$ cat config.mk
export PLATFORM = ihp-sg13g2
export DESIGN_NAME = conv1_pool_flat
export DESIGN_NICKNAME = d
export VERILOG_FILES = /design/src/rtl/conv1_pool_pkg.sv /design/src/rtl/conv1_pool_if.sv /design/src/rtl/conv1_pool_linebuf.sv /design/src/rtl/conv1_pool.sv /design/src/flat_wrapper.sv
export SDC_FILE = /design/constraint.sdc
export NUM_CORES = 1
export LEC_CHECK = 0
export BUFFER_PORTS_ARGS = -buffer_cell sg13g2_buf_2
export CORE_MARGIN = 17
export CORE_UTILIZATION = 35
export CTS_BUF_LIST = sg13g2_buf_2
export CTS_CLUSTER_DIAMETER = 100
export DETAILED_ROUTE_END_ITERATION = 6
export PLACE_DENSITY = 0.61
export SYNTH_ARGS = -nofsm -noshare
export SYNTH_HDL_FRONTEND = slang
export SYNTH_SLANG_ARGS = --single-unit
$ cat constraint.sdc
create_clock -name clk -period 3.4 [get_ports clk]
set_clock_uncertainty 0.1 [all_clocks]
set_input_delay 0.68 -clock clk [delete_from_list [all_inputs] [get_ports clk]]
set_output_delay 0.68 -clock clk [all_outputs]
set_load 0.02 [all_outputs]
$ cat src/rtl/conv1_pool_pkg.sv
// conv1_pkg: shared definitions for the conv1 2x2 max-pool block.
//   FMAP_DIM / POOL_DIM : default input edge length and pooled edge length.
//   row_state_t         : which row of a 2-row pooling band is streaming.
//   max_u               : unsigned max; ties return the (equal) value.
package conv1_pkg;

  localparam int FMAP_DIM = 24;
  localparam int POOL_DIM = FMAP_DIM / 2;

  typedef enum logic {
    ROW_EVEN = 1'b0,
    ROW_ODD  = 1'b1
  } row_state_t;

  // Operands are zero-extended to 32 bits by the caller and truncated back,
  // so one helper serves every bW up to 32.
  function automatic logic [31:0] max_u(input logic [31:0] a, input logic [31:0] b);
    return (a >= b) ? a : b;
  endfunction

endpackage

$ cat src/rtl/conv1_pool_if.sv
// conv1_pool_if: streaming handshake bundle for conv1_pool.
//   s_valid/s_ready/s_data : raster-order input stream into the pool block.
//   m_valid/m_ready/m_data/m_last : pooled output stream out of the block.
// Modports:
//   master : the environment side (drives input stream, accepts output).
//   slave  : the pool block itself.
interface conv1_pool_if #(
  parameter int bW = 8
);
  logic          s_valid;
  logic          s_ready;
  logic [bW-1:0] s_data;
  logic          m_valid;
  logic          m_ready;
  logic [bW-1:0] m_data;
  logic          m_last;

  modport master (
    output s_valid, s_data, m_ready,
    input  s_ready, m_valid, m_data, m_last
  );

  modport slave (
    input  s_valid, s_data, m_ready,
    output s_ready, m_valid, m_data, m_last
  );
endinterface

$ cat src/rtl/conv1_pool_linebuf.sv
// conv1_pool_linebuf: one-row buffer of horizontal pair maxima.
//   clk   : clock
//   we    : write enable, waddr/wdata : write port
//   re    : read enable, raddr : read address, rdata : registered read data
// Memory is an inferred RAM with registered read and no reset; contents are
// always written on an even row before being read on the following odd row.
module conv1_pool_linebuf #(
  parameter int bW    = 8,
  parameter int DEPTH = 12,
  parameter int AW    = 4
) (
  input  logic          clk,
  input  logic          we,
  input  logic [AW-1:0] waddr,
  input  logic [bW-1:0] wdata,
  input  logic          re,
  input  logic [AW-1:0] raddr,
  output logic [bW-1:0] rdata
);
  logic [bW-1:0] mem [DEPTH];

  always_ff @(posedge clk) begin
    if (we) begin
      mem[waddr] <= wdata;
    end
    // rdata only moves on a read, so it holds across any input stall.
    if (re) begin
      rdata <= mem[raddr];
    end
  end
endmodule

$ cat src/rtl/conv1_pool.sv
// conv1_pool: streaming 2x2 max-pool over an FMAP x FMAP unsigned feature map.
//   clk, rst : clock, asynchronous active-high reset
//   bus      : conv1_pool_if.slave (s_valid/s_ready/s_data in, m_* out)
// Optional feature (macro CONV1_POOL_BIN_EN):
//   threshold : binarisation threshold
//   m_bit     : m_data >= threshold, registered with m_data
//   bin_map   : one bit per pooled output of the frame, raster order
//   bin_valid : one-cycle pulse after the frame's m_last output transfer
// Even columns latch h_reg; odd columns form the horizontal pair max. On even
// rows that max goes into the line buffer; on odd rows it is combined with the
// buffered value to produce one pooled output.
module conv1_pool
  import conv1_pkg::*;
#(
  parameter int bW   = 8,
  parameter int FMAP = FMAP_DIM
) (
  input  logic            clk,
  input  logic            rst,
  conv1_pool_if.slave     bus
`ifdef CONV1_POOL_BIN_EN
  ,
  input  logic [bW-1:0]                  threshold,
  output logic                           m_bit,
  output logic [(FMAP/2)*(FMAP/2)-1:0]   bin_map,
  output logic                           bin_valid
`endif
);
  localparam int PDIM = FMAP / 2;
  localparam int CW   = (FMAP > 2) ? $clog2(FMAP) : 1;
  localparam int AW   = (PDIM > 2) ? $clog2(PDIM) : 1;
  localparam logic [CW-1:0] LAST_IDX = CW'(FMAP - 1);

  row_state_t    state_reg;
  logic [CW-1:0] col_reg;
  logic [CW-1:0] row_reg;
  logic [bW-1:0] h_reg;
  logic [bW-1:0] m_data_reg;
  logic          m_valid_reg;
  logic          m_last_reg;

  logic          s_ready;
  logic          in_xfer;
  logic          out_xfer;
  logic          col_odd;
  logic          col_last;
  logic          row_last;
  logic          pool_load;
  logic          lb_we;
  logic          lb_re;
  logic [AW-1:0] lb_addr;
  logic [bW-1:0] lb_rdata;
  logic [bW-1:0] hmax;
  logic [bW-1:0] vmax;

  assign s_ready   = !m_valid_reg || bus.m_ready;
  assign in_xfer   = bus.s_valid && s_ready;
  assign out_xfer  = m_valid_reg && bus.m_ready;
  assign col_odd   = col_reg[0];
  assign col_last  = (col_reg == LAST_IDX);
  assign row_last  = (row_reg == LAST_IDX);
  assign lb_addr   = AW'(col_reg >> 1);

  assign hmax = bW'(max_u(32'(h_reg), 32'(bus.s_data)));
  assign vmax = bW'(max_u(32'(lb_rdata), 32'(hmax)));

  assign lb_we     = in_xfer && col_odd && (state_reg == ROW_EVEN);
  // Read is issued on the even column so the registered data is ready when
  // the matching odd column arrives (same col>>1 index).
  assign lb_re     = in_xfer && !col_odd && (state_reg == ROW_ODD);
  assign pool_load = in_xfer && col_odd && (state_reg == ROW_ODD);

  conv1_pool_linebuf #(
    .bW    (bW),
    .DEPTH (PDIM),
    .AW    (AW)
  ) u_linebuf (
    .clk   (clk),
    .we    (lb_we),
    .waddr (lb_addr),
    .wdata (hmax),
    .re    (lb_re),
    .raddr (lb_addr),
    .rdata (lb_rdata)
  );

  always_ff @(posedge clk or posedge rst) begin
    if (rst) begin
      state_reg   <= ROW_EVEN;
      col_reg     <= '0;
      row_reg     <= '0;
      h_reg       <= '0;
      m_data_reg  <= '0;
      m_valid_reg <= 1'b0;
      m_last_reg  <= 1'b0;
    end else begin
      if (out_xfer) begin
        m_valid_reg <= 1'b0;
      end
      if (in_xfer) begin
        if (col_last) begin
          col_reg <= '0;
          row_reg <= row_last ? '0 : row_reg + CW'(1);
        end else begin
          col_reg <= col_reg + CW'(1);
        end
        case (state_reg)
          ROW_EVEN: if (col_last) state_reg <= ROW_ODD;
          ROW_ODD:  if (col_last) state_reg <= ROW_EVEN;
          default:  state_reg <= ROW_EVEN;
        endcase
        if (!col_odd) begin
          h_reg <= bus.s_data;
        end
      end
      // A load can only happen when s_ready is high, i.e. the held output is
      // either absent or leaving this cycle; this overrides the clear above.
      if (pool_load) begin
        m_data_reg  <= vmax;
        m_valid_reg <= 1'b1;
        m_last_reg  <= row_last && col_last;
      end
    end
  end

  assign bus.s_ready = s_ready;
  assign bus.m_valid = m_valid_reg;
  assign bus.m_data  = m_data_reg;
  assign bus.m_last  = m_last_reg;

`ifdef CONV1_POOL_BIN_EN
  localparam int NOUT = PDIM * PDIM;
  localparam int KW   = (NOUT > 2) ? $clog2(NOUT) : 1;

  logic            m_bit_reg;
  logic            bin_valid_reg;
  logic [KW-1:0]   out_k_reg;
  logic [NOUT-1:0] bin_map_reg;

  always_ff @(posedge clk or posedge rst) begin
    if (rst) begin
      m_bit_reg     <= 1'b0;
      bin_valid_reg <= 1'b0;
      out_k_reg     <= '0;
    end else begin
      if (pool_load) begin
        m_bit_reg <= (vmax >= threshold);
      end
      bin_valid_reg <= out_xfer && m_last_reg;
      if (out_xfer) begin
        out_k_reg <= m_last_reg ? '0 : out_k_reg + KW'(1);
      end
    end
  end

  for (genvar gi = 0; gi < NOUT; gi++) begin : g_bin
    always_ff @(posedge clk or posedge rst) begin
      if (rst) begin
        bin_map_reg[gi] <= 1'b0;
      end else if (out_xfer && (out_k_reg == KW'(gi))) begin
        bin_map_reg[gi] <= m_bit_reg;
      end
    end
  end

  assign m_bit     = m_bit_reg;
  assign bin_map   = bin_map_reg;
  assign bin_valid = bin_valid_reg;
`endif

endmodule
$ cat src/flat_wrapper.sv
// flat-port wrapper written by rule: the top's interface ports become plain ports
module conv1_pool_flat import conv1_pkg::*;
#(
  parameter int bW   = 8,
  parameter int FMAP = FMAP_DIM
)
  (clk, rst, bus_s_valid, bus_s_data, bus_m_ready, bus_s_ready, bus_m_valid, bus_m_data, bus_m_last);
  conv1_pool_if #(.bW(bW)) bus_i ();
  input  logic clk;
  input  logic rst;
  input wire logic [$bits(bus_i.s_valid)-1:0] bus_s_valid;
  input wire logic [$bits(bus_i.s_data)-1:0] bus_s_data;
  input wire logic [$bits(bus_i.m_ready)-1:0] bus_m_ready;
  output wire logic [$bits(bus_i.s_ready)-1:0] bus_s_ready;
  output wire logic [$bits(bus_i.m_valid)-1:0] bus_m_valid;
  output wire logic [$bits(bus_i.m_data)-1:0] bus_m_data;
  output wire logic [$bits(bus_i.m_last)-1:0] bus_m_last;
  assign bus_i.s_valid = bus_s_valid;
  assign bus_i.s_data = bus_s_data;
  assign bus_i.m_ready = bus_m_ready;
  assign bus_s_ready = bus_i.s_ready;
  assign bus_m_valid = bus_i.m_valid;
  assign bus_m_data = bus_i.m_data;
  assign bus_m_last = bus_i.m_last;
  conv1_pool #(.bW(bW), .FMAP(FMAP)) u_core (.clk(clk), .rst(rst), .bus(bus_i));
endmodule
Yosys cells after proc, flatten, opt, wreduce, memory -nomap -nowiden
Memories as Yosys holds them, arrays and structs flattened. A register that Yosys moved wholly into a read port is not among the register bits.
Cells that the tools add are included.
{"block": "totals", "register_bits": 29, "ram_bits": 96, "in_bits": 12, "output_inout_bits": 11, "word_cells": 41, "mem_count": 1}
{"block": "classes", "addsub": 2, "magnitude_cmp": 2, "n_eq_ne": 2, "n_mux": 11, "n_bitwise": 2, "reduce_logical": 14}
{"name": "u_core.u_linebuf.mem", "depth": 12, "width": 8, "rd": 1, "rd_ports_with_merged_regs": 1, "wr": 1, "line": "conv1_pool_linebuf.sv:20", "text": "logic [bW-1:0] mem [DEPTH];"}
{"operator": "$ge A8 B8 Y1", "n": 2}
{"operator": "$mux W8", "n": 2}
{"operator": "$add A5 B1 Y5 const B", "n": 2}
{"operator": "$eq A5 B5 Y1 const B", "n": 2}
{"operator": "$mux W5", "n": 2}
{"operator": "$logic_and A1 B1 Y1", "n": 8}
{"operator": "$mux W1", "n": 6}
{"operator": "$reduce_and A2 Y1", "n": 2}
{"operator": "$logic_not A1 Y1", "n": 2}
{"operator": "$not A1 Y1", "n": 2}
{"operator": "$pmux W1 S2", "n": 1}
{"operator": "$reduce_bool A2 Y1", "n": 1}
{"operator": "$logic_or A1 B1 Y1", "n": 1}

Depth between registers and ports, before layout
{"block": "depth", "word_depth": 7, "depth_mapped": 13, "ltp_nobuf": 10}

Hierarchy
Synthesis repeated with hierarchy kept, for this count alone.
{"block": "unflattened", "hier_cells": 560, "hier_area_um2": 12221.4}
{"mod": "conv1_pool_linebuf", "n_inst": 1, "cells_each": 367, "area_per_inst_um2": 9175.0, "seq_area_each_um2": 5094.8}
{"mod": "conv1_pool", "n_inst": 1, "cells_each": 193, "area_per_inst_um2": 3046.3, "seq_area_each_um2": 1420.7}

Worst setup path before layout
OpenSTA, ideal clock, no wires.
{"block": "synth_timing", "kind": "input to register", "from": "in bus_s_data[7]", "to": "reg u_core.m_data_reg[2], in the netlist u_core.bus.m_data[2]", "setup_ns": 0.122, "t_arrival_ns": 2.378, "required_ns": 3.178, "setup_slack_ns": 0.800, "cell_stages": 13, "n_path_buf": 3, "cell_sequence": "buf_8 > nor2b_2 > nor4_2 > o21ai_1 > o21ai_1 > buf_8 > mux2_1 > a221oi_1 > a21o_1 > a221oi_1 > buf_8 > or4_1 > nand4_1"}
{"block": "synth_between", "elab_chain_cells": 4}
{"item": "start: declaration", "line": "flat_wrapper.sv:12", "text": "input wire logic [$bits(bus_i.s_data)-1:0] bus_s_data;"}
{"item": "$ge A8 B8 Y1", "line": "conv1_pool_pkg.sv:18", "text": "return (a >= b) ? a : b;"}
{"item": "$mux W8 (*)", "line": "conv1_pool_pkg.sv:18"}
{"item": "$ge A8 B8 Y1", "line": "conv1_pool_pkg.sv:18"}
{"item": "$mux W8 (*)", "line": "conv1_pool_pkg.sv:18"}
{"item": "end signal: assignment", "line": "conv1_pool.sv:119", "text": "m_data_reg <= vmax;"}
{"item": "end: declaration", "line": "conv1_pool.sv:38", "text": "logic [bW-1:0] m_data_reg;"}
Every way passes the cells marked *; elsewhere a longest branch is shown, timed or not.
A chain may end at the register's enable or synchronous reset.

Final worst setup path
{"block": "layout_timing", "from": "in bus_s_data[7]", "to": "reg u_core.m_data_reg[5], in the netlist u_core.bus.m_data[5]"}
Same word-level chain as after synthesis.

==> flow_metrics.env <==
export IMPL_status="finished with violations"
export IMPL_violations="max-fanout violations"
export IMPL_busiest_layer="Metal2"
export IMPL_tightest_slew_ps=663
export IMPL_stdcell_area_um2=13400
export IMPL_r2r_end="u_core.bus.m_data[5]$_DFFE_PP0P_"
export IMPL_antennaDiodeCount=0
export IMPL_drt_first_pass_iters=4
export IMPL_grt_pass1_wl_um=32800
export IMPL_dieArea_um2=48300
export IMPL_path_clk_slew_ps=50
export IMPL_vias_per_cell=5.92
export IMPL_startpoint="bus_s_data[7]"
export IMPL_start_util=0.359
export IMPL_grtUsagemetal2=0.135
export IMPL_worstSetupStartpointType="input port"
export IMPL_clock_latency_ps=420
export IMPL_ys_ff_latch=133
export IMPL_tap_cells=0
export IMPL_chipHeight_um=220
export IMPL_seqCellArea_um2=6520
export IMPL_wl_per_cell_um=25.9
export IMPL_top_register="u_core.u_linebuf.mem"
export IMPL_num_vias=4708
export IMPL_place_congestion=0.436
export IMPL_n_fill_cell=2083
export IMPL_rrSetupSlack_ps=830
export IMPL_nets=804
export IMPL_drv_fanout=1
export IMPL_fin_ws_ps=700
export IMPL_boundaryPins=23
export IMPL_num_rows=48
export IMPL_hp_class="register to register"
export IMPL_metal4_usage=0.000364
export IMPL_slew_violations=0
export IMPL_antenna_found_initial=0
export IMPL_grt_use_total=0.0585
export IMPL_clockBufferDepth=3
export IMPL_grt_overflow=0
export IMPL_ant_nets=0
export IMPL_hold_buffers=0
export IMPL_metal3_usage=0.102
export IMPL_drive_gt1_frac=0.0943
export IMPL_cts_tree="done"
export IMPL_avgSynthCellArea_um2=19.4
export IMPL_largest_reg_flops=96
export IMPL_clock_sinks=133
export IMPL_hold_path_startpoint="u_core.bus.m_last$_DFFE_PP0P_"
export IMPL_root_buffer="buf_2"
export IMPL_worstSetupPathType="input port to register"
export IMPL_drt_metal2_wl_um=10400
export IMPL_fin_setup_tns_ps=0
export IMPL_grt_max_degree=17
export IMPL_core_area_um2=33600
export IMPL_route_metal4_wl_um=527
export IMPL_numCtsBuffers=49
export IMPL_metal3RoutedLength_um=9710
export IMPL_synth_area_um2=12100
export IMPL_cts_setup_buffers=0
export IMPL_rsz0062_at_grt="no"
export IMPL_place_ws_ps=362
export IMPL_numPortBuffers=22
export IMPL_worstPathRequired_ps=3580
export IMPL_drc=0
export IMPL_fin_crit_sh=0.794
export IMPL_finalCriticalPeriod_ps=2700
export IMPL_power_density_nw_per_um2=429
export IMPL_wl_um=20600
export IMPL_yosysSeqAreaShare=0.539
export IMPL_netlist_instances=624
export IMPL_dieWidth_um=220
export IMPL_drt_iter0_markers=249
export IMPL_ctsResizeCount=0
export IMPL_worstRegToRegCells=12
export IMPL_cp_max_fo=6
export IMPL_syn2layout_area_growth_pct=10.6
export IMPL_grt_pass1_vias=5013
export IMPL_end_kind="register"
export IMPL_crit_end="u_core.bus.m_data[5]$_DFFE_PP0P_"
export IMPL_setup_violations=0
export IMPL_maxCapViolCount=0
export IMPL_multi_input_area_um2=4960
export IMPL_yosysWarnings=1
export IMPL_place_area_um2=12900
export IMPL_htreeDepth=5
export IMPL_synth_cell_types=31
export IMPL_vdd_drop_max_uv=6950
export IMPL_fmax_mhz=370
export IMPL_hpwl_um=15200
export IMPL_crit_arrival_ps=2880
export IMPL_relSlewSlack=0.736
export IMPL_r2r_start="u_core.h_reg[7]$_DFFE_PP0P_"
export IMPL_p_leak_nw=1320
export IMPL_hold_violations=0
final cells by class:
class	instances	share of cell area
Timing Repair Buffer	72	0.0422
Inverter	18	0.00733
Clock buffer	49	0.0333
Clock inverter	5	0.00204
Sequential cell	133	0.488
Tie cell	104	0.0565
Multi-Input combinational cell	414	0.371
Yosys cell counts, drive strengths merged:
| master | count | area share |
|---|---|---|
| nand2b | 11 | 0.0083 |
| and2 | 14 | 0.011 |
| nor4 | 4 | 0.0054 |
| mux2 | 60 | 0.090 |
| nor3 | 7 | 0.0053 |
| xnor2 | 4 | 0.0048 |
| inv | 18 | 0.0081 |
| nand3b | 2 | 0.0021 |
| nand3 | 10 | 0.0075 |
| nand2 | 64 | 0.038 |
| or4 | 5 | 0.0060 |
| buf | 58 | 0.042 |
| nand4 | 7 | 0.0063 |
| and3 | 1 | 0.0011 |
| a21oi | 65 | 0.049 |
| o21ai | 43 | 0.032 |
| nor2b | 11 | 0.0086 |
| a221oi | 9 | 0.011 |
| tiehi | 1 | 0.00060 |
| xor2 | 3 | 0.0036 |
| a21o | 5 | 0.0053 |
| nor2 | 61 | 0.037 |
| or2 | 3 | 0.0023 |
| dfrbpq | 133 | 0.54 |
| mux4 | 24 | 0.076 |
| a22oi | 1 | 0.00090 |
through the flow:
step | cells | util | hold slack, ps | power [W]
floorplan | 727 | - | 161 | 0.00467
global placement | 741 | 0.384 | 172 | 0.00507
detailed placement | 741 | 0.384 | 174 | 0.00510
CTS | 795 | 0.398 | 190 | 0.00576
global route | 795 | 0.398 | 194 | 0.00607
finish | 795 | 0.398 | 187 | 0.00574
report_power, final:
part | internal [W] | switching (W)
clock network | 0.000287 | 0.000396
registers | 0.00303 | 0.000267
logic | 0.000865 | 0.000892
worst min-delay path by stage:
stage	end	slack (ps)	cells past startpoint
after detailed placement	u_core.row_reg[2]$_DFFE_PP0P_	170	1
after CTS	u_core.row_reg[2]$_DFFE_PP0P_	190	1
after global routing	u_core.row_reg[2]$_DFFE_PP0P_	190	1
after floorplan	u_core.row_reg[2]$_DFFE_PP0P_	160	1
after global placement	u_core.u_linebuf.mem[1][7]$_DFFE_PP_	170	2
final	u_core.bus.m_last$_DFFE_PP0P_	190	2
worst max-delay path, cell delays in order:
cell      delay, ps
buf_2            80
nor2b_2         110
nor4_2          240
o21ai_1          90
o21ai_1         290
buf_1           200
mux2_1          200
a221oi_1        180
a221oi_1        160
nor4_2          260
buf_1           180
or4_1           110
nand4_1          90
cells in the final DEF, fill, tap and decap left out, types with 4 or more instances in the layout:
| cell type | n |
|---|---|
| a21o_1 | 5 |
| a21oi_1 | 65 |
| a221oi_1 | 9 |
| and2_1 | 14 |
| buf_1 | 49 |
| buf_2 | 72 |
| dfrbpq_1 | 133 |
| inv_1 | 23 |
| mux2_1 | 60 |
| mux4_1 | 24 |
| nand2_1 | 64 |
| nand2b_1 | 11 |
| nand3_1 | 10 |
| nand4_1 | 7 |
| nor2_1 | 61 |
| nor2b_1 | 10 |
| nor3_1 | 7 |
| o21ai_1 | 43 |
| or4_1 | 5 |
| tiehi | 104 |
| xnor2_1 | 4 |
routing by layer:
| metal | share of wire | up-vias |
|---|---|---|
| Metal5 | 0 | - |
| Metal2 | 0.50 | 2118 |
| Metal4 | 0.026 | 0 |
| Metal3 | 0.47 | 70 |
| Metal1 | - | 2520 |
cell families (layout without fill, tap and decap cells):
| family | after synthesis | after routing | share of synthesized area |
|---|---|---|---|
| AND/OR/NAND/NOR | 200 | 200 | 0.138 |
| AO/OA/AOI/OAI | 123 | 123 | 0.0980 |
| flip-flops | 133 | 133 | 0.539 |
| multiplexers | 84 | 84 | 0.166 |
| other | 1 | 104 | 0.000601 |
| buffers and inverters | 76 | 144 | 0.0497 |
| XOR/XNOR | 7 | 7 | 0.00841 |
(Power assumes the default switching activity.)
